This design was run with a modified .lib file in place of the original IHP SG13G2 PDK's. Gate delays, capacitances and power were changed (see the excerpt below), so these are not the results of the original IHP SG13G2. The PDK's .lef, .gds and wire RC files are unchanged.

<file path="src/rtl/bin_to_bcd_seq.sv">
// -----------------------------------------------------------------------------
// bin_to_bcd_seq
//
// Purpose:
//   Multi-cycle binary to packed-BCD converter using shift-and-add-3
//   (double dabble). One input bit is consumed per clock while busy.
//   The result is published with a single-cycle done pulse. Values that do not
//   fit in DIGITS decimal digits set o_ovf, and the digits saturate to all 9s.
//
// Parameters:
//   IN_W    width of the binary input (>= 1)
//   DIGITS  number of BCD output digits (1..8)
//
// Ports:
//   i_clk    system clock
//   i_rst    synchronous reset, active-high, highest priority
//   i_start  conversion request, accepted in IDLE or DONE
//   i_bin    binary value, captured only on the accepting edge
//   o_busy   high while the converter is shifting
//   o_done   one-cycle pulse when o_bcd / o_ovf (/ o_blank) are updated
//   o_bcd    packed BCD result, o_bcd[3:0] = ones digit
//   o_ovf    last conversion exceeded 10^DIGITS-1
//   o_blank  (only with BCD_LZ_BLANK_EN) per-digit leading-zero blank flags
//
// Optional build macro:
//   BCD_LZ_BLANK_EN  adds the o_blank output port and its logic.
//
// Timing:
//   Start accepted at edge N -> o_busy=1 for IN_W cycles -> o_done=1 in the
//   following cycle. A start seen while o_done is high is accepted at once,
//   so back-to-back conversions run with no idle cycle in between.
// -----------------------------------------------------------------------------
module bin_to_bcd_seq #(
    parameter int IN_W   = 10,
    parameter int DIGITS = 4
) (
    input  logic                  i_clk,
    input  logic                  i_rst,
    input  logic                  i_start,
    input  logic [IN_W-1:0]       i_bin,
    output logic                  o_busy,
    output logic                  o_done,
    output logic [4*DIGITS-1:0]   o_bcd,
    output logic                  o_ovf
`ifdef BCD_LZ_BLANK_EN
    ,
    output logic [DIGITS-1:0]     o_blank
`endif
);

    localparam int BCD_W = 4 * DIGITS;
    // A 1-bit input still needs a (degenerate) counter register.
    localparam int CNT_W = (IN_W > 1) ? $clog2(IN_W) : 1;
    localparam logic [CNT_W-1:0] CNT_LOAD = CNT_W'(IN_W - 1);
    localparam logic [CNT_W-1:0] CNT_ONE  = CNT_W'(1);

    typedef enum logic [1:0] {
        ST_IDLE  = 2'd0,
        ST_SHIFT = 2'd1,
        ST_DONE  = 2'd2
    } state_t;

    // -------------------------------------------------------------------------
    // Helper functions
    // -------------------------------------------------------------------------

    // Add 3 to every digit that is >= 5; digits never carry into each other.
    function automatic logic [BCD_W-1:0] add3_all(input logic [BCD_W-1:0] s);
        logic [BCD_W-1:0] r;
        r = s;
        for (int i = 0; i < DIGITS; i++) begin
            if (s[4*i +: 4] >= 4'd5) begin
                r[4*i +: 4] = s[4*i +: 4] + 4'd3;
            end else begin
                r[4*i +: 4] = s[4*i +: 4];
            end
        end
        return r;
    endfunction

    // Saturated result shown on overflow.
    function automatic logic [BCD_W-1:0] all_nines();
        logic [BCD_W-1:0] r;
        r = '0;
        for (int i = 0; i < DIGITS; i++) begin
            r[4*i +: 4] = 4'd9;
        end
        return r;
    endfunction

`ifdef BCD_LZ_BLANK_EN
    // Digit i (i >= 1) is blanked when it and every digit above it is zero.
    // The ones digit is never blanked so a value of 0 still shows "0".
    function automatic logic [DIGITS-1:0] lz_blank(input logic [BCD_W-1:0] d);
        logic [DIGITS-1:0] b;
        logic              z;
        b = '0;
        z = 1'b1;
        for (int i = DIGITS - 1; i >= 1; i--) begin
            z    = z & (d[4*i +: 4] == 4'd0);
            b[i] = z;
        end
        return b;
    endfunction
`endif

    // -------------------------------------------------------------------------
    // Registers
    // -------------------------------------------------------------------------
    state_t             r_state;
    logic [IN_W-1:0]    r_shift;
    logic [BCD_W-1:0]   r_scratch;
    logic [CNT_W-1:0]   r_cnt;
    logic               r_sticky;
    logic               r_busy;
    logic               r_done;
    logic [BCD_W-1:0]   r_bcd;
    logic               r_ovf;
`ifdef BCD_LZ_BLANK_EN
    logic [DIGITS-1:0]  r_blank;
`endif

    // -------------------------------------------------------------------------
    // Next-state wires
    // -------------------------------------------------------------------------
    state_t             w_state_nxt;
    logic [IN_W-1:0]    w_shift_nxt;
    logic [BCD_W-1:0]   w_scratch_nxt;
    logic [CNT_W-1:0]   w_cnt_nxt;
    logic               w_sticky_nxt;
    logic               w_busy_nxt;
    logic               w_done_nxt;
    logic [BCD_W-1:0]   w_bcd_nxt;
    logic               w_ovf_nxt;
`ifdef BCD_LZ_BLANK_EN
    logic [DIGITS-1:0]  w_blank_nxt;
`endif

    // One double-dabble step on the current scratch/shift pair.
    logic [BCD_W-1:0]   w_adj;
    logic               w_bit_out;
    logic [BCD_W-1:0]   w_scr_shl;
    logic [IN_W-1:0]    w_shift_shl;
    logic               w_sticky_upd;

    assign w_adj        = add3_all(r_scratch);
    assign w_bit_out    = w_adj[BCD_W-1];
    assign w_scr_shl    = {w_adj[BCD_W-2:0], r_shift[IN_W-1]};
    assign w_shift_shl  = r_shift << 1;
    // A bit leaving the top digit means the value no longer fits.
    assign w_sticky_upd = r_sticky | w_bit_out;

    // State register.
    always_ff @(posedge i_clk) begin
        if (i_rst) begin
            r_state <= ST_IDLE;
        end else begin
            r_state <= w_state_nxt;
        end
    end

    // Next-state, datapath and output decode.
    // Published results are computed on the final shift so that they are
    // already registered during the DONE cycle, together with the done pulse.
    always_comb begin
        w_state_nxt   = r_state;
        w_shift_nxt   = r_shift;
        w_scratch_nxt = r_scratch;
        w_cnt_nxt     = r_cnt;
        w_sticky_nxt  = r_sticky;
        w_busy_nxt    = 1'b0;
        w_done_nxt    = 1'b0;
        w_bcd_nxt     = r_bcd;
        w_ovf_nxt     = r_ovf;
`ifdef BCD_LZ_BLANK_EN
        w_blank_nxt   = r_blank;
`endif
        case (r_state)
            ST_IDLE, ST_DONE: begin
                if (i_start) begin
                    w_state_nxt   = ST_SHIFT;
                    w_shift_nxt   = i_bin;
                    w_scratch_nxt = '0;
                    w_cnt_nxt     = CNT_LOAD;
                    w_sticky_nxt  = 1'b0;
                    w_busy_nxt    = 1'b1;
                end else begin
                    w_state_nxt   = ST_IDLE;
                end
            end
            ST_SHIFT: begin
                w_shift_nxt   = w_shift_shl;
                w_scratch_nxt = w_scr_shl;
                w_sticky_nxt  = w_sticky_upd;
                if (r_cnt == '0) begin
                    w_state_nxt = ST_DONE;
                    w_done_nxt  = 1'b1;
                    w_ovf_nxt   = w_sticky_upd;
                    if (w_sticky_upd) begin
                        w_bcd_nxt   = all_nines();
`ifdef BCD_LZ_BLANK_EN
                        w_blank_nxt = '0;
`endif
                    end else begin
                        w_bcd_nxt   = w_scr_shl;
`ifdef BCD_LZ_BLANK_EN
                        w_blank_nxt = lz_blank(w_scr_shl);
`endif
                    end
                end else begin
                    w_cnt_nxt  = r_cnt - CNT_ONE;
                    w_busy_nxt = 1'b1;
                end
            end
            default: begin
                w_state_nxt = ST_IDLE;
            end
        endcase
    end

    // Datapath and output registers.
    always_ff @(posedge i_clk) begin
        if (i_rst) begin
            r_shift   <= '0;
            r_scratch <= '0;
            r_cnt     <= '0;
            r_sticky  <= 1'b0;
            r_busy    <= 1'b0;
            r_done    <= 1'b0;
            r_bcd     <= '0;
            r_ovf     <= 1'b0;
`ifdef BCD_LZ_BLANK_EN
            r_blank   <= '0;
`endif
        end else begin
            r_shift   <= w_shift_nxt;
            r_scratch <= w_scratch_nxt;
            r_cnt     <= w_cnt_nxt;
            r_sticky  <= w_sticky_nxt;
            r_busy    <= w_busy_nxt;
            r_done    <= w_done_nxt;
            r_bcd     <= w_bcd_nxt;
            r_ovf     <= w_ovf_nxt;
`ifdef BCD_LZ_BLANK_EN
            r_blank   <= w_blank_nxt;
`endif
        end
    end

    assign o_busy  = r_busy;
    assign o_done  = r_done;
    assign o_bcd   = r_bcd;
    assign o_ovf   = r_ovf;
`ifdef BCD_LZ_BLANK_EN
    assign o_blank = r_blank;
`endif

endmodule

</file>
<file path="config.mk">
export PLATFORM = ihp-sg13g2
export DESIGN_NAME = bin_to_bcd_seq
export DESIGN_NICKNAME = d
export VERILOG_FILES = /design/src/rtl/bin_to_bcd_seq.sv
export SDC_FILE = /design/constraint.sdc
export NUM_CORES = 1
export LEC_CHECK = 0
export ABC_AREA = 1
export BUFFER_PORTS_ARGS = -buffer_cell sg13g2_buf_4
export CAP_MARGIN = 20
export CORE_MARGIN = 20
export CORE_UTILIZATION = 55
export DETAILED_ROUTE_END_ITERATION = 8
export LIB_FILES = /design/modified/sg13g2_stdcell_typ_1p20V_25C.lib
export PLACE_DENSITY = 0.83
export SLEW_MARGIN = 20
export SYNTH_ARGS = -nofsm -noshare
export SYNTH_HDL_FRONTEND = slang
export SYNTH_SLANG_ARGS = --single-unit
</file>
<file path="constraint.sdc">
create_clock -name i_clk -period 1.05 [get_ports i_clk]
set_input_delay 0.0525 -clock i_clk [delete_from_list [all_inputs] [get_ports i_clk]]
set_output_delay 0.0525 -clock i_clk [all_outputs]
set_load 0.05 [all_outputs]
</file>
<file path="ihp-sg13g2_excerpts/config.mk">
# From ihp-sg13g2/config.mk (excerpt)
# A value set with ?= is a default, which the design's own settings replace.
export DONT_USE_CELLS += \
sg13g2_lgcp_1 \
sg13g2_sighold \
sg13g2_slgcp_1 \
sg13g2_dfrbp_2
export CORE_MARGIN ?= 17.5
export PLACE_DENSITY ?= 0.65
export MIN_ROUTING_LAYER    ?= Metal2
export MAX_ROUTING_LAYER    ?= Metal5
</file>
<file path="ihp-sg13g2_excerpts/tech.lef">
# From ihp-sg13g2/lef/sg13g2_tech.lef (excerpt)
LAYER Metal1
  TYPE ROUTING ;
  DIRECTION HORIZONTAL ;
  PITCH 0.42 ;
  WIDTH 0.16 ;
END Metal1
LAYER Metal2
  TYPE ROUTING ;
  DIRECTION VERTICAL ;
  PITCH 0.48 ;
  WIDTH 0.20 ;
END Metal2
LAYER Metal3
  TYPE ROUTING ;
  DIRECTION HORIZONTAL ;
  PITCH 0.42 ;
  WIDTH 0.20 ;
END Metal3
LAYER Metal4
  TYPE ROUTING ;
  DIRECTION VERTICAL ;
  PITCH 0.48 ;
  WIDTH 0.20 ;
END Metal4
LAYER Metal5
  TYPE ROUTING ;
  DIRECTION HORIZONTAL ;
  PITCH 0.42 ;
  WIDTH 0.20 ;
END Metal5
# From ihp-sg13g2/lef/sg13g2_stdcell.lef (excerpt)
SITE CoreSite
  CLASS CORE ;
  SIZE 0.48 BY 3.78 ;
END CoreSite
</file>
<file path="ihp-sg13g2_excerpts/setRC.tcl">
# From ihp-sg13g2/setRC.tcl (excerpt)
# Resistance in kohm and capacitance in pF, per um of wire. Final timing uses extracted values instead.
set_layer_rc -layer Metal2 -resistance 2.53519E-03 -capacitance 1.69121E-04
set_layer_rc -layer Metal3 -resistance 1.54329E-03 -capacitance 1.82832E-04
set_layer_rc -layer Metal4 -resistance 6.31424E-04 -capacitance 1.66454E-04
set_layer_rc -layer Metal5 -resistance 6.84051E-04 -capacitance 8.57431E-05
set_wire_rc -signal -resistance 2.07259E-03 -capacitance 1.73072E-04
set_wire_rc -clock -resistance 2.48603E-03 -capacitance 1.44812E-04
</file>
<file path="ihp-sg13g2_excerpts/modified/cells.lib">
/* modified .lib: these are not the original PDK's values */
/* An excerpt, not the whole library; the values are the modified ones that the flow read. It holds,
   for a selection of cell families, the type with the most instances after synthesis (run 1). It
   also covers part of the worst setup path after synthesis (run 1). Delay tables are given for some
   arcs of that path, cut to the rows and columns near its slews and loads. Further tables are
   examples, with their first few index points only. Everything else is left out. */
/* /design/modified/sg13g2_stdcell_typ_1p20V_25C.lib (modified) */
library (sg13g2_stdcell_typ_1p20V_25C) {
  delay_model : table_lookup;
  capacitive_load_unit (1,pf);
  leakage_power_unit : "1pW";
  time_unit : "1ns";
  voltage_unit : "1V";
  input_threshold_pct_fall : 50;
  input_threshold_pct_rise : 50;
  nom_voltage : 1.2;
  output_threshold_pct_fall : 50;
  output_threshold_pct_rise : 50;
  slew_lower_threshold_pct_fall : 20;
  slew_lower_threshold_pct_rise : 20;
  slew_upper_threshold_pct_fall : 80;
  slew_upper_threshold_pct_rise : 80;
  power_lut_template (POWER_7x7ds1) {
    variable_1 : input_transition_time;
    variable_2 : total_output_net_capacitance;
  }
  lu_table_template (TIMING_DELAY_7x7ds1) {
    variable_1 : input_net_transition;
    variable_2 : total_output_net_capacitance;
  }
  power_lut_template (passive_POWER_7x1ds1) {
    variable_1 : input_transition_time;
  }
  cell (sg13g2_a21oi_1) {
    area : 9.072;
    cell_leakage_power : 69.831;
    pin (Y) {
      direction : "output";
      function : "!((A1*A2)+B1)";
      max_capacitance : 0.3;
      timing () {
        related_pin : "A1";
        timing_sense : negative_unate;
        timing_type : combinational;
        cell_rise (TIMING_DELAY_7x7ds1) {
          index_1 ("0.0186, 0.0966");
          index_2 ("0.001, 0.0234, 0.039");
          values ( \
            "0.0267388, 0.101861, 0.15318", \
            "0.0414092, 0.120362, 0.171923" \
          );
        }
      }
      internal_power () {
        related_pin : "B1";
        rise_power (POWER_7x7ds1) {
          index_1 ("0.0186, 0.0966, 0.174");
          index_2 ("0.001, 0.0234, 0.039");
          values ( \
            "0.00134492, 0.00161325, 0.0015885", \
            "0.00130927, 0.00146401, 0.00149281", \
            "0.00140162, 0.0014181, 0.00145378" \
          );
        }
      }
    }
    pin (A1) {
      direction : "input";
      capacitance : 0.00289336;
      rise_capacitance : 0.00286648;
      fall_capacitance : 0.00292024;
    }
    pin (A2) {
      direction : "input";
      capacitance : 0.00292751;
      rise_capacitance : 0.00297199;
      fall_capacitance : 0.00288303;
    }
    pin (B1) {
      direction : "input";
      capacitance : 0.00276316;
      rise_capacitance : 0.00283085;
      fall_capacitance : 0.00269548;
    }
  }
  cell (sg13g2_buf_1) {
    area : 7.2576;
    cell_leakage_power : 49.6426;
    pin (X) {
      direction : "output";
      function : "A";
      max_capacitance : 0.3;
    }
    pin (A) {
      direction : "input";
      capacitance : 0.00291977;
      rise_capacitance : 0.00295762;
      fall_capacitance : 0.00288192;
    }
  }
  cell (sg13g2_buf_8) {
    area : 23.5872;
    pin (X) {
      direction : "output";
      function : "A";
      max_capacitance : 2.4;
      timing () {
        related_pin : "A";
        timing_sense : positive_unate;
        timing_type : combinational;
        cell_rise (TIMING_DELAY_7x7ds1) {
          index_1 ("0.0966, 0.174, 0.3294");
          index_2 ("0.001, 0.1872");
          values ( \
            "0.0777532, 0.139187", \
            "0.0981691, 0.161232", \
            "0.127691, 0.194458" \
          );
        }
      }
    }
    pin (A) {
      direction : "input";
      capacitance : 0.0110499;
      rise_capacitance : 0.0112344;
      fall_capacitance : 0.0108653;
    }
  }
  cell (sg13g2_dfrbpq_1) {
    area : 48.9888;
    cell_leakage_power : 357.361;
    pin (Q) {
      direction : "output";
      function : "IQ";
      max_capacitance : 0.3;
      timing () {
        related_pin : "CLK";
        timing_sense : non_unate;
        timing_type : rising_edge;
        cell_fall (TIMING_DELAY_7x7ds1) {
          index_1 ("0.0186, 0.0966, 0.174");
          index_2 ("0.001, 0.0234");
          values ( \
            "0.152742, 0.207027", \
            "0.189975, 0.244384", \
            "0.215005, 0.269386" \
          );
        }
      }
    }
    pin (CLK) {
      direction : "input";
      capacitance : 0.00293586;
      rise_capacitance : 0.00314751;
      fall_capacitance : 0.00268893;
      internal_power () {
        rise_power (passive_POWER_7x1ds1) {
          index_1 ("0.0186, 0.0966");
          values ( \
            "0.00850604, 0.00820859" \
          );
        }
      }
    }
    pin (D) {
      direction : "input";
      capacitance : 0.0015048;
      rise_capacitance : 0.0014941;
      fall_capacitance : 0.0015155;
    }
    pin (RESET_B) {
      direction : "input";
      capacitance : 0.00539186;
      rise_capacitance : 0.00540239;
      fall_capacitance : 0.00538308;
    }
    ff (IQ,IQN) {
      clear : "RESET_B'";
      clocked_on : "CLK";
      next_state : "D";
    }
  }
  cell (sg13g2_inv_1) {
    area : 5.4432;
    cell_leakage_power : 24.5712;
    pin (Y) {
      direction : "output";
      function : "!(A)";
      max_capacitance : 0.3;
      timing () {
        related_pin : "A";
        timing_sense : negative_unate;
        timing_type : combinational;
        cell_rise (TIMING_DELAY_7x7ds1) {
          index_1 ("0.0186, 0.0966, 0.174");
          index_2 ("0.001, 0.0234");
          values ( \
            "0.0207703, 0.0857459", \
            "0.0402317, 0.128653", \
            "0.0499539, 0.16264" \
          );
        }
      }
    }
    pin (A) {
      direction : "input";
      capacitance : 0.00301082;
      rise_capacitance : 0.00306516;
      fall_capacitance : 0.0029565;
    }
  }
  cell (sg13g2_nand2_1) {
    area : 7.2576;
    cell_leakage_power : 59.3093;
    pin (Y) {
      direction : "output";
      function : "!(A*B)";
      max_capacitance : 0.3;
      internal_power () {
        related_pin : "B";
        rise_power (POWER_7x7ds1) {
          index_1 ("0.0186, 0.0966, 0.174");
          index_2 ("0.001, 0.0234, 0.039");
          values ( \
            "0.00117007, 0.00125857, 0.00124377", \
            "0.00107857, 0.00117692, 0.00118003", \
            "0.00114835, 0.00113993, 0.00116218" \
          );
        }
      }
    }
    pin (A) {
      direction : "input";
      capacitance : 0.00291479;
      rise_capacitance : 0.00295692;
      fall_capacitance : 0.00287266;
    }
    pin (B) {
      direction : "input";
      capacitance : 0.0030079;
      rise_capacitance : 0.00312699;
      fall_capacitance : 0.0028888;
    }
  }
  cell (sg13g2_nand3_1) {
    area : 9.072;
    pin (Y) {
      direction : "output";
      function : "!(A*B*C)";
      max_capacitance : 0.3;
      timing () {
        related_pin : "A";
        timing_sense : negative_unate;
        timing_type : combinational;
        cell_fall (TIMING_DELAY_7x7ds1) {
          index_1 ("0.0186, 0.0966");
          index_2 ("0.001, 0.0234, 0.039");
          values ( \
            "0.0303114, 0.124368, 0.188581", \
            "0.0479002, 0.149786, 0.214365" \
          );
        }
      }
    }
    pin (A) {
      direction : "input";
      capacitance : 0.00290857;
      rise_capacitance : 0.0029449;
      fall_capacitance : 0.00287224;
    }
    pin (B) {
      direction : "input";
      capacitance : 0.00303958;
      rise_capacitance : 0.00314606;
      fall_capacitance : 0.00293311;
    }
    pin (C) {
      direction : "input";
      capacitance : 0.00300896;
      rise_capacitance : 0.00313125;
      fall_capacitance : 0.00288667;
    }
  }
  cell (sg13g2_nor2_2) {
    area : 10.8864;
    pin (Y) {
      direction : "output";
      function : "!(A+B)";
      max_capacitance : 0.3;
      timing () {
        related_pin : "B";
        timing_sense : negative_unate;
        timing_type : combinational;
        cell_rise (TIMING_DELAY_7x7ds1) {
          index_1 ("0.0186, 0.0966");
          index_2 ("0.001, 0.0234");
          values ( \
            "0.0226745, 0.0725016", \
            "0.037657, 0.0972667" \
          );
        }
      }
    }
    pin (A) {
      direction : "input";
      capacitance : 0.00829875;
      rise_capacitance : 0.00823337;
      fall_capacitance : 0.00836413;
    }
    pin (B) {
      direction : "input";
      capacitance : 0.00801418;
      rise_capacitance : 0.0082241;
      fall_capacitance : 0.00780424;
    }
  }
  cell (sg13g2_nor2b_2) {
    area : 12.7008;
    pin (Y) {
      direction : "output";
      function : "!(A+!B_N)";
      max_capacitance : 0.6;
      timing () {
        related_pin : "B_N";
        timing_sense : positive_unate;
        timing_type : combinational;
        cell_rise (TIMING_DELAY_7x7ds1) {
          index_1 ("0.0186, 0.0966");
          index_2 ("0.001, 0.0468, 0.078");
          values ( \
            "0.0573468, 0.156207, 0.221759", \
            "0.0851063, 0.184053, 0.249813" \
          );
        }
      }
    }
    pin (A) {
      direction : "input";
      capacitance : 0.00811046;
      rise_capacitance : 0.00833401;
      fall_capacitance : 0.00788692;
    }
    pin (B_N) {
      direction : "input";
      capacitance : 0.00383307;
      rise_capacitance : 0.00389678;
      fall_capacitance : 0.00376937;
    }
  }
  cell (sg13g2_nor3_1) {
    area : 9.072;
    cell_leakage_power : 55.1488;
    pin (Y) {
      direction : "output";
      function : "!(A+B+C)";
      max_capacitance : 0.3;
    }
    pin (A) {
      direction : "input";
      capacitance : 0.0043057;
      rise_capacitance : 0.00424729;
      fall_capacitance : 0.0043641;
    }
    pin (B) {
      direction : "input";
      capacitance : 0.00432183;
      rise_capacitance : 0.00430809;
      fall_capacitance : 0.00433559;
    }
    pin (C) {
      direction : "input";
      capacitance : 0.00414523;
      rise_capacitance : 0.00425594;
      fall_capacitance : 0.00403452;
    }
  }
  cell (sg13g2_o21ai_1) {
    area : 9.072;
    cell_leakage_power : 96.2464;
    pin (Y) {
      direction : "output";
      function : "!((A1+A2)*B1)";
      max_capacitance : 0.3;
      timing () {
        related_pin : "A1";
        timing_sense : negative_unate;
        timing_type : combinational;
        cell_rise (TIMING_DELAY_7x7ds1) {
          index_1 ("0.0186, 0.0966, 0.174");
          index_2 ("0.001, 0.0234, 0.039");
          values ( \
            "0.0581521, 0.194555, 0.287956", \
            "0.082953, 0.222748, 0.316395", \
            "0.0990791, 0.246876, 0.340865" \
          );
        }
      }
    }
    pin (A1) {
      direction : "input";
      capacitance : 0.00354013;
      rise_capacitance : 0.00363739;
      fall_capacitance : 0.00344287;
    }
    pin (A2) {
      direction : "input";
      capacitance : 0.00350763;
      rise_capacitance : 0.00370392;
      fall_capacitance : 0.00331134;
    }
    pin (B1) {
      direction : "input";
      capacitance : 0.00337011;
      rise_capacitance : 0.0034646;
      fall_capacitance : 0.00327562;
    }
  }
  cell (sg13g2_or2_1) {
    area : 9.072;
    cell_leakage_power : 72.3838;
    pin (X) {
      direction : "output";
      function : "(A+B)";
      max_capacitance : 0.3;
      timing () {
        related_pin : "A";
        timing_sense : positive_unate;
        timing_type : combinational;
        cell_rise (TIMING_DELAY_7x7ds1) {
          index_1 ("0.0186, 0.0966, 0.174");
          index_2 ("0.001, 0.0234");
          values ( \
            "0.0315654, 0.068511", \
            "0.052377, 0.0896157", \
            "0.0657983, 0.103524" \
          );
        }
      }
    }
    pin (A) {
      direction : "input";
      capacitance : 0.00320937;
      rise_capacitance : 0.00319709;
      fall_capacitance : 0.00322165;
    }
    pin (B) {
      direction : "input";
      capacitance : 0.00298626;
      rise_capacitance : 0.00305365;
      fall_capacitance : 0.00291885;
    }
  }
  cell (sg13g2_tiehi) {
    area : 7.2576;
    cell_leakage_power : 36.001;
    pin (L_HI) {
      direction : "output";
      function : "1";
    }
  }
  cell (sg13g2_xnor2_1) {
    area : 14.5152;
    cell_leakage_power : 77.9068;
    pin (Y) {
      direction : "output";
      function : "!(A^B)";
      max_capacitance : 0.3;
      timing () {
        related_pin : "A";
        timing_sense : non_unate;
        timing_type : combinational;
        cell_rise (TIMING_DELAY_7x7ds1) {
          index_1 ("0.0186, 0.0966");
          index_2 ("0.001, 0.0234, 0.039");
          values ( \
            "0.0342695, 0.117441, 0.174099", \
            "0.0516208, 0.137707, 0.194594" \
          );
        }
      }
    }
    pin (A) {
      direction : "input";
      capacitance : 0.00590288;
      rise_capacitance : 0.00593773;
      fall_capacitance : 0.00586803;
    }
    pin (B) {
      direction : "input";
      capacitance : 0.00534273;
      rise_capacitance : 0.00536509;
      fall_capacitance : 0.00532036;
    }
  }
}
</file>
(results with the modified .lib)
* Cells and area after synthesis (run 1), for the excerpt's cell types *
instances and area
  library cell     number  area (µm²)
  nand2_1          79      573.4
  dfrbpq_1         52      2547.4
  a21oi_1          39      353.8
  inv_1            33      179.6
  nor3_1           24      217.7
  o21ai_1          19      172.4
  buf_1            9       65.3
  xnor2_1          8       116.1
  nand3_1          4       36.3
  or2_1            4       36.3
  nor2_2           3       32.7
  buf_8            1       23.6
  nor2b_2          1       12.7
  tiehi            1       7.3
  other types (7)  27      243.0
  total            304     4617.5

* Cell delays on the worst setup path before layout (run 1) *
No wires, ideal clock.

launch
  kind = register -> register
  launch clock arrival = 0.0000 ns

arcs
  library cell  pins    edge in and out  slew at the input (ns)  output load (pF)  arc delay (ns)
  dfrbpq_1      CLK->Q  rise->fall       0.0000                  0.0171            0.1828
  nor2_2        A->Y    fall->rise       0.0600                  0.0114            0.0617
  nand3_1       A->Y    rise->fall       0.0505                  0.0136            0.0922
  nor2_2        B->Y    fall->rise       0.0943                  0.0073            0.0540
  nor2b_2       B_N->Y  rise->rise       0.0446                  0.0319            0.1334
  buf_8         A->X    rise->rise       0.1109                  0.0303            0.0912
  nand2_1       A->Y    rise->fall       0.0270                  0.0029            0.0282
  a21oi_1       A1->Y   fall->rise       0.0214                  0.0015            0.0289

end of the path
  arrival = 0.6725 ns
  required time = 0.9328 ns
  path slack = 0.2604 ns

(results with the modified .lib)
==> flow_summary.json, run 1 <==
{
  "status": "finished clean",
  "cts_resized": 0,
  "postSynthCellCount": 304,
  "reg2reg_from": "r_cnt[0]",
  "first_pass_iters": 4,
  "clk_latency_ns": 0.20,
  "cpPeakStageDelay_ns": 0.22,
  "setup.worst_path.end_class": "flop",
  "die-area_um2": 17300,
  "tns_ns": 0,
  "r2r_cells": 7,
  "cp_cell_sequence": "nor2_2 -> nand3_1 -> nor2_2 -> buf_1 -> buf_1 -> o21ai_1 -> a21oi_1",
  "hp-start": "i_bin[9]",
  "fanout_violations": 0,
  "holdWs_ns": 0.0102,
  "rows": 23,
  "postSynthAreaPerCell_um2": 15.2,
  "p_leak_nw": 102,
  "drc": 0,
  "min_to": "r_shift[9]",
  "cts_max_level": 3,
  "rrSetupSlack_ns": 0.08,
  "start_util": 0.582,
  "die-width_um": 132,
  "ant_nets": 0,
  "yosysSeqAreaShare": 0.552,
  "hold_viol_final": 0,
  "netlist_area_um2": 4620,
  "clk_pin_slew_ns": 0.04,
  "setup_violations": 0,
  "total_power_mw": 3.29,
  "final_layout_size_suffix_gt1_frac": 0.117,
  "power_density_nw_per_um2": 584,
  "ys_types": 21,
  "grt-ovfl-total": 0,
  "ys_ff_latch": 52,
  "well_tap_count": 0,
  "cts.sinks": 52,
  "mostFrequentLayoutCells": "nand2_1 (79), dfrbpq_1 (52), tiehi (52)",
  "worstHoldPathCells": 3,
  "dp_hpwl_um": 6010,
  "vdd_drop_max_v": 0.00640,
  "gp_congestion": 0.504,
  "critPathArrivalTime_ns": 1.05,
  "die_y_um": 132,
  "final_area_um2": 5640,
  "initialDrtViolationCount": 128,
  "tritoncts": "done",
  "max_slew_margin": 0.937,
  "dpl_cell_area_um2": 5480,
  "portBuffers": 31,
  "drv_slew": 0,
  "grt_pass1_vias": 2111,
  "drt_wl_total_um": 7600,
  "num_vias": 2093,
  "hold_class": "input pin to flop",
  "min_period_ns": 0.969,
  "grt_pass1_wl_um": 12300,
  "max_freq_mhz": 1030,
  "grt_max_degree": 9,
  "diodes": 0,
  "r2r_end": "o_bcd[4]",
  "layout.cells.non_filler": 409,
  "fin_skew_ns": 0.00396,
  "clk_path_buf_depth": 2,
  "slowest_stage": "dfrbpq_1",
  "ios": 32,
  "maxCapViolCount": 0,
  "fin_nets": 420,
  "post-place-cells": 395,
  "wire_per_inst_um": 18.6,
  "grtUsageTotal": 0.0618,
  "rsz0062_at_grt": "no",
  "worstSetupPathType": "flop to flop",
  "crit_required_ns": 1.13,
  "tightest_slew_ns": 0.158,
  "yosys_warnings": 1,
  "syn_to_final_growth_pct": 22.2,
  "crit_fanout": 6,
  "layout_commonest_cell": "nand2_1",
  "antenna_found_initial": 0,
  "fp.coreArea_um2": 7930,
  "period_share": 0.922,
  "via_per_inst": 5.12,
  "start_kind": "flop",
  "cts-root-buf": "buf_4",
  "cts_buffers": 9
}
## power breakdown
| group | switching [mW] | internal [mW] |
|---|---|---|
| Combinational | 0.278 | 0.109 |
| Sequential | 0.0386 | 2.16 |
| Clock | 0.440 | 0.272 |
| Total | 0.757 | 2.54 |
## Yosys cell counts
cell type / n / area (um^2)
buf_1: 9 / 65.3
a22oi_1: 3 / 32.5
xnor2_1: 8 / 116
tiehi: 1 / 7.26
a21oi_1: 39 / 354
a221oi_1: 2 / 29.0
or2_1: 4 / 36.3
nand2b_1: 4 / 36.3
inv_1: 33 / 180
nor3_1: 24 / 218
dfrbpq_1: 52 / 2550
o21ai_1: 19 / 172
buf_8: 1 / 23.6
nor2_1: 11 / 79.8
nand3_1: 4 / 36.3
nor2b_2: 1 / 12.7
nor2_2: 3 / 32.7
nand2_1: 79 / 573
inv_2: 2 / 14.5
buf_4: 1 / 14.5
buf_2: 4 / 36.3
## per-stage QoR
step / setup WS [ns] / utilization
final: 0.0815 / 0.712
after global routing: 0.0132 / 0.712
after CTS: 0.0880 / 0.712
after detailed placement: 0.103 / 0.691
after global placement: 0.146 / 0.691
after floorplan: 0.260 / -
## layout make-up
class                      instances  area [um^2]
fill                             392         2280
clock buffer                       9          131
timing repair buffer              56          644
sequential                        52         2550
clock inverter                     4         21.8
multi-input combinational        201         1730
inverter                          35          194
tie                               52          377
## layer usage
layer | wire length (um) | track usage | vias up
Metal4 | 131 | 0 | 0
Metal2 | 4340 | 0.166 | 905
Metal1 | - | - | 1172
Metal5 | 0 | 0 | -
Metal3 | 3130 | 0.0907 | 16
## how the worst max path moves through the flow
stage / end / from / slack (ns) / cells past startpoint
2_1_floorplan: o_bcd[10] / r_cnt[0] / 0.26 / 7
5_1_grt: o_bcd[11] / r_cnt[0] / 0.01 / 7
3_3_place_gp: o_ovf / r_cnt[0] / 0.15 / 7
3_5_place_dp: o_bcd[11] / r_cnt[0] / 0.10 / 7
6_report: o_bcd[4] / r_cnt[0] / 0.08 / 7
4_1_cts: o_bcd[11] / r_cnt[0] / 0.09 / 7
## kinds of logic (layout without fill, tap and decap cells)
| group | count (synthesis) | after routing | share of synthesized area |
|---|---|---|---|
| AOI/OAI and AO/OA | 63 | 63 | 0.127 |
| xor gates and xnor gates | 8 | 8 | 0.0251 |
| buffers and inverters | 50 | 104 | 0.0723 |
| DFF | 52 | 52 | 0.552 |
| other | 1 | 52 | 0.00157 |
| and+or+nand+nor | 130 | 130 | 0.222 |
## worst max-delay path, delay by kind of cell, from the launching register on
family	cells	cell delay, ns
AOI/OAI and AO/OA	2	0.11
DFF	1	0.22
and+or+nand+nor	3	0.24
buffers and inverters	2	0.28
## flip-flops by register name, indices dropped and copies added (netlist names)
register   flops
r_cnt          4
o_bcd         16
o_busy         1
o_done         1
r_sticky       1
o_ovf          1
r_shift       10
r_state        2
r_scratch     16
## repair_timing
action,in CTS,in global routing
setup buffers,0,0
endpoints found under the hold margin,1,0
setup endpoints to repair,0,0
hold buffers,1,0
Power figures use the tool's default switching activity.
==> inputs of run 2 (changes only) <==
Settings changed: BUFFER_PORTS_ARGS -buffer_cell sg13g2_buf_4 to default, CORE_UTILIZATION 55 to 45, DONT_BUFFER_PORTS from default to 1, PLACE_DENSITY 0.83 to 0.67.
(results with the modified .lib)
==> flow_summary.json, run 2 (synthesis gave the netlist of run 1 again) <==
{
  "cts-root-buf": "buf_4",
  "clkPwrFrac": 0.220,
  "die-width_um": 141,
  "first_pass_iters": 4,
  "cts.sinks": 52,
  "max_slew_margin": 0.893,
  "setup_violations": 0,
  "slowest_stage": "dfrbpq_1",
  "maxCapViolCount": 0,
  "rsz0062_at_grt": "no",
  "grt-ovfl-total": 0,
  "clk_pin_slew_ns": 0.04,
  "cp_common_cell": "nor2_2",
  "start_util": 0.466,
  "p_sw_frac": 0.235,
  "status": "finished clean",
  "worstSetupPathType": "flop to flop",
  "die_y_um": 141,
  "metal2Wirelength_um": 4280,
  "wl_metal3_um": 3500,
  "clk_latency_ns": 0.20,
  "critPathArrivalTime_ns": 1.03,
  "metal4_length_um": 115,
  "portBuffers": 0,
  "rows": 26,
  "mostFrequentLayoutCells": "nand2_1 (79), dfrbpq_1 (52), tiehi (52)",
  "ant_nets": 0,
  "seqPwrFrac": 0.685,
  "post-cts-setup-buffers": 0,
  "initialDrtViolationCount": 108,
  "start_kind": "flop",
  "p_comb_frac": 0.095,
  "power_density_nw_per_um2": 609,
  "layout_commonest_cell": "nand2_1",
  "gp_congestion": 0.486,
  "postCtsHoldBufs": 13,
  "p_leak_nw": 185,
  "via_per_inst": 5.35,
  "die-area_um2": 20000,
  "dp_hpwl_um": 5680,
  "crit_fanout": 8,
  "final_layout_size_suffix_gt1_frac": 0.0463,
  "setup.worst_path.end_class": "flop",
  "grt_pass1_wl_um": 12400,
  "period_share": 0.900,
  "tritoncts": "done",
  "cts_buffers": 9,
  "cts_max_level": 3,
  "drc": 0,
  "min_period_ns": 0.946,
  "well_tap_count": 0,
  "grt_pass1_vias": 2075,
  "cts_resized": 0,
  "tns_ns": 0,
  "syn_to_final_growth_pct": 17.4,
  "vdd_drop_max_v": 0.00421,
  "drt_wl_total_um": 7900,
  "drv_slew": 0,
  "antenna_found_initial": 0,
  "fanout_violations": 0,
  "ios": 32,
  "hold_class": "input pin to flop",
  "tightest_slew_ns": 0.268,
  "holdWs_ns": 0.262,
  "grtUsageTotal": 0.0559,
  "crit_required_ns": 1.14,
  "p_int_mw": 2.52,
  "num_vias": 2080,
  "fin_skew_ns": 0.00972,
  "cpPeakStageDelay_ns": 0.22,
  "cp_cell_sequence": "nor2_2 -> nand3_1 -> nor2_2 -> nor2b_2 -> buf_1 -> nand2_1 -> a21oi_1",
  "hold_viol_final": 0,
  "fin_nets": 400,
  "wire_per_inst_um": 20.3,
  "grt_max_degree": 35,
  "diodes": 0,
  "max_freq_mhz": 1060,
  "clk_path_buf_depth": 2,
  "p_switching_uw": 774,
  "nFillCells": 563,
  "fp.coreArea_um2": 9910
}
==> run 2: cell count changes in the layout (fill, tap and decap cells not counted) <==
cell           delta
buf_4            -30
buf_2             -2
dlygate4sd3_1    +12
buf_1             -2
buf_8             +2
==> run 2: cell type report <==
| class | count | area [um^2] | share of cell area |
|---|---|---|---|
| multi-input cells | 201 | 1730 | 0.319 |
| clock buffers | 9 | 131 | 0.0241 |
| repair buffers | 36 | 419 | 0.0773 |
| flip-flops and latches | 52 | 2550 | 0.470 |
| clock inverters | 4 | 21.8 | 0.00402 |
| inverters | 35 | 194 | 0.0358 |
| tie cells | 52 | 377 | 0.0696 |
==> run 2: per-layer routing <==
metal / up-vias / GRT usage / share of wire
Metal1: 1135 / - / -
Metal2: 928 / 0.147 / 0.54
Metal3: 17 / 0.0846 / 0.44
Metal4: 0 / 0 / 0.015
Metal5: - / 0 / 0
==> run 2: worst paths after layout <==
path / from / to / slack [ns] / cells past startpoint
worst max-delay path: r_cnt[0] / o_bcd[6] / 0.10 / 7
worst min-delay path: i_bin[0] / r_shift[0] / 0.26 / 3
worst max register to register: r_cnt[0] / o_bcd[6] / 0.10 / 7
worst min register to register: r_cnt[2] / r_cnt[2] / 0.27 / 2
==> run 2: worst max-delay path: cells and delay by family (launching register included) <==
family,cells,cell delay (ns)
buffers and inverters,1,0.14
DFF,1,0.22
AOI/OAI and AO/OA,1,0.04
and+or+nand+nor,5,0.43
==> run 2: power groups by stage <==
| stage | Sequential, mW | Clock, mW | Combinational [mW] |
|---|---|---|---|
| 2_1_floorplan | 2.27 | 0 | 0.206 |
| 3_3_place_gp | 2.28 | 0 | 0.263 |
| 3_5_place_dp | 2.29 | 0 | 0.267 |
| 4_1_cts | 2.26 | 0.752 | 0.308 |
| 5_1_grt | 2.26 | 0.825 | 0.354 |
| 6_report | 2.26 | 0.725 | 0.314 |
==> run 2: metrics by stage <==
step | cell area [um^2] | utilization | worst slack (ns) | std cells | total power, mW
finish | 5420 | 0.547 | 0.104 | 389 | 3.30
global placement | 5020 | 0.507 | 0.137 | 358 | 2.55
floorplan | 4990 | - | 0.260 | 355 | 2.47
global route | 5420 | 0.547 | 0.0156 | 389 | 3.44
detailed placement | 5020 | 0.507 | 0.115 | 358 | 2.55
CTS | 5380 | 0.543 | 0.0869 | 384 | 3.32
==> inputs of run 3 (changes only) <==
==> constraint.sdc (replaced) <==
create_clock -name i_clk -period 1.05 [get_ports i_clk]
set_input_delay 0.21 -clock i_clk [delete_from_list [all_inputs] [get_ports i_clk]]
set_output_delay 0.21 -clock i_clk [all_outputs]
set_load 0.05 [all_outputs]
(results with the modified .lib)
==> flow_summary.json, run 3 (synthesis gave the netlist of run 1 again) <==
{
  "status": "finished clean",
  "min_period_ns": 0.970,
  "die-width_um": 141,
  "max_freq_mhz": 1030,
  "clk_latency_ns": 0.20,
  "fin_nets": 382,
  "rsz0062_at_grt": "no",
  "rows": 26,
  "die_y_um": 141,
  "worstSetupPathType": "flop to flop",
  "power_density_nw_per_um2": 627,
  "start_util": 0.466,
  "grt_max_degree": 36,
  "well_tap_count": 0,
  "cts_buffers": 9,
  "gp_congestion": 0.484,
  "syn_to_final_growth_pct": 12.0,
  "maxCapViolCount": 0,
  "tritoncts": "done",
  "drc": 0,
  "ff_latch_area_um2": 2550,
  "nFillCells": 585,
  "cts-root-buf": "buf_4",
  "grt-ovfl-total": 0,
  "hold_class": "input pin to flop",
  "tns_ns": 0,
  "portBuffers": 0,
  "diodes": 0,
  "cp_common_cell": "buf_1",
  "dp_hpwl_um": 5790,
  "first_pass_iters": 4,
  "tightest_slew_ns": 0.260,
  "r2r_end": "r_shift[8]",
  "initialDrtViolationCount": 117,
  "final_area_um2": 5170,
  "fin_skew_ns": 0.00387,
  "ant_nets": 0,
  "antenna_found_initial": 0,
  "cts_max_level": 3,
  "start_kind": "flop",
  "multi_input_area_um2": 1730,
  "crit_required_ns": 1.12,
  "dpl_cell_area_um2": 5020,
  "cts_resized": 0,
  "crit_end": "r_shift[8]",
  "rrSetupSlack_ns": 0.08,
  "die-area_um2": 20000,
  "grtUsageTotal": 0.0540,
  "grt_pass1_vias": 1968,
  "drv_slew": 0,
  "setup.worst_path.start": "r_state[0]",
  "fanout_violations": 0,
  "mostFrequentLayoutCells": "nand2_1 (79), dfrbpq_1 (52), tiehi (52)",
  "wire_per_inst_um": 20.2,
  "setup_violations": 0,
  "postCtsHoldBufs": 0,
  "clk_pin_slew_ns": 0.04,
  "r2r_cells": 7,
  "cts.sinks": 52,
  "grt_pass1_wl_um": 11900,
  "fp.coreArea_um2": 9910,
  "slowest_stage": "dfrbpq_1",
  "num_vias": 2001,
  "drt_wl_total_um": 7490,
  "period_share": 0.923,
  "via_per_inst": 5.39,
  "post-cts-setup-buffers": 0,
  "ios": 32,
  "reg2reg_from": "r_state[0]",
  "cpPeakStageDelay_ns": 0.18,
  "crit_fanout": 8,
  "max_slew_margin": 0.896,
  "vdd_drop_max_v": 0.00661,
  "cp_cell_sequence": "inv_2 -> nor2_1 -> buf_1 -> buf_1 -> buf_1 -> nor3_1 -> nor3_1",
  "final_layout_size_suffix_gt1_frac": 0.0485,
  "layout_commonest_cell": "nand2_1",
  "setup.worst_path.end_class": "flop",
  "critPathArrivalTime_ns": 1.04,
  "p_leak_nw": 193,
  "hold_viol_final": 0,
  "clk_path_buf_depth": 2
}
-- run 3: changes by cell type in the layout (fill, tap and decap cells not counted), sizes merged --
cell,previous run,this run
buf,32,27
dlygate4sd3,13,0
-- run 3: worst min path at each step --
stage | from | to | slack, ns | cells after the start
finish | i_rst | r_scratch[1] | 0.05 | 1
CTS | i_rst | r_scratch[4] | 0.05 | 1
global route | i_rst | r_scratch[4] | 0.03 | 1
detailed placement | r_cnt[2] | r_cnt[2] | 0.25 | 2
floorplan | r_cnt[2] | r_cnt[2] | 0.24 | 2
global placement | r_cnt[2] | r_cnt[2] | 0.25 | 2
-- run 3: worst max-delay path: cells and delay by family, from the launching register on --
kind	cells	cell delay, ns
buffers and inverters	4	0.45
DFF	1	0.18
and+or+nand+nor	3	0.20
-- run 3: stage by stage --
stage / instances / worst slack (ns) / total power [mW] / util / hold slack, ns
3_5_place_dp: 358 / 0.0867 / 2.55 / 0.507 / 0.253
4_1_cts: 371 / 0.0715 / 3.27 / 0.522 / 0.0512
5_1_grt: 371 / 0.00961 / 3.39 / 0.522 / 0.0317
2_1_floorplan: 355 / 0.260 / 2.47 / - / 0.241
6_report: 371 / 0.0804 / 3.24 / 0.522 / 0.0534
3_3_place_gp: 358 / 0.133 / 2.55 / 0.507 / 0.246
-- run 3: layout make-up --
class	instances	share of cell area
inverter	35	0.0375
clock inverter	4	0.00421
tie	52	0.0730
timing repair buffer	18	0.0330
multi-input combinational	201	0.334
sequential	52	0.493
clock buffer	9	0.0253
-- run 3: per-layer routing --
layer   GRT usage  wire length (um)
Metal5          0                 0
Metal2      0.139              4070
Metal3     0.0838              3310
Metal4          0               113
-- run 3: power breakdown --
group / switching (mW) / internal, mW / total (mW)
Sequential: 0.103 / 2.16 / 2.26
Clock: 0.439 / 0.272 / 0.711
Combinational: 0.198 / 0.0713 / 0.269
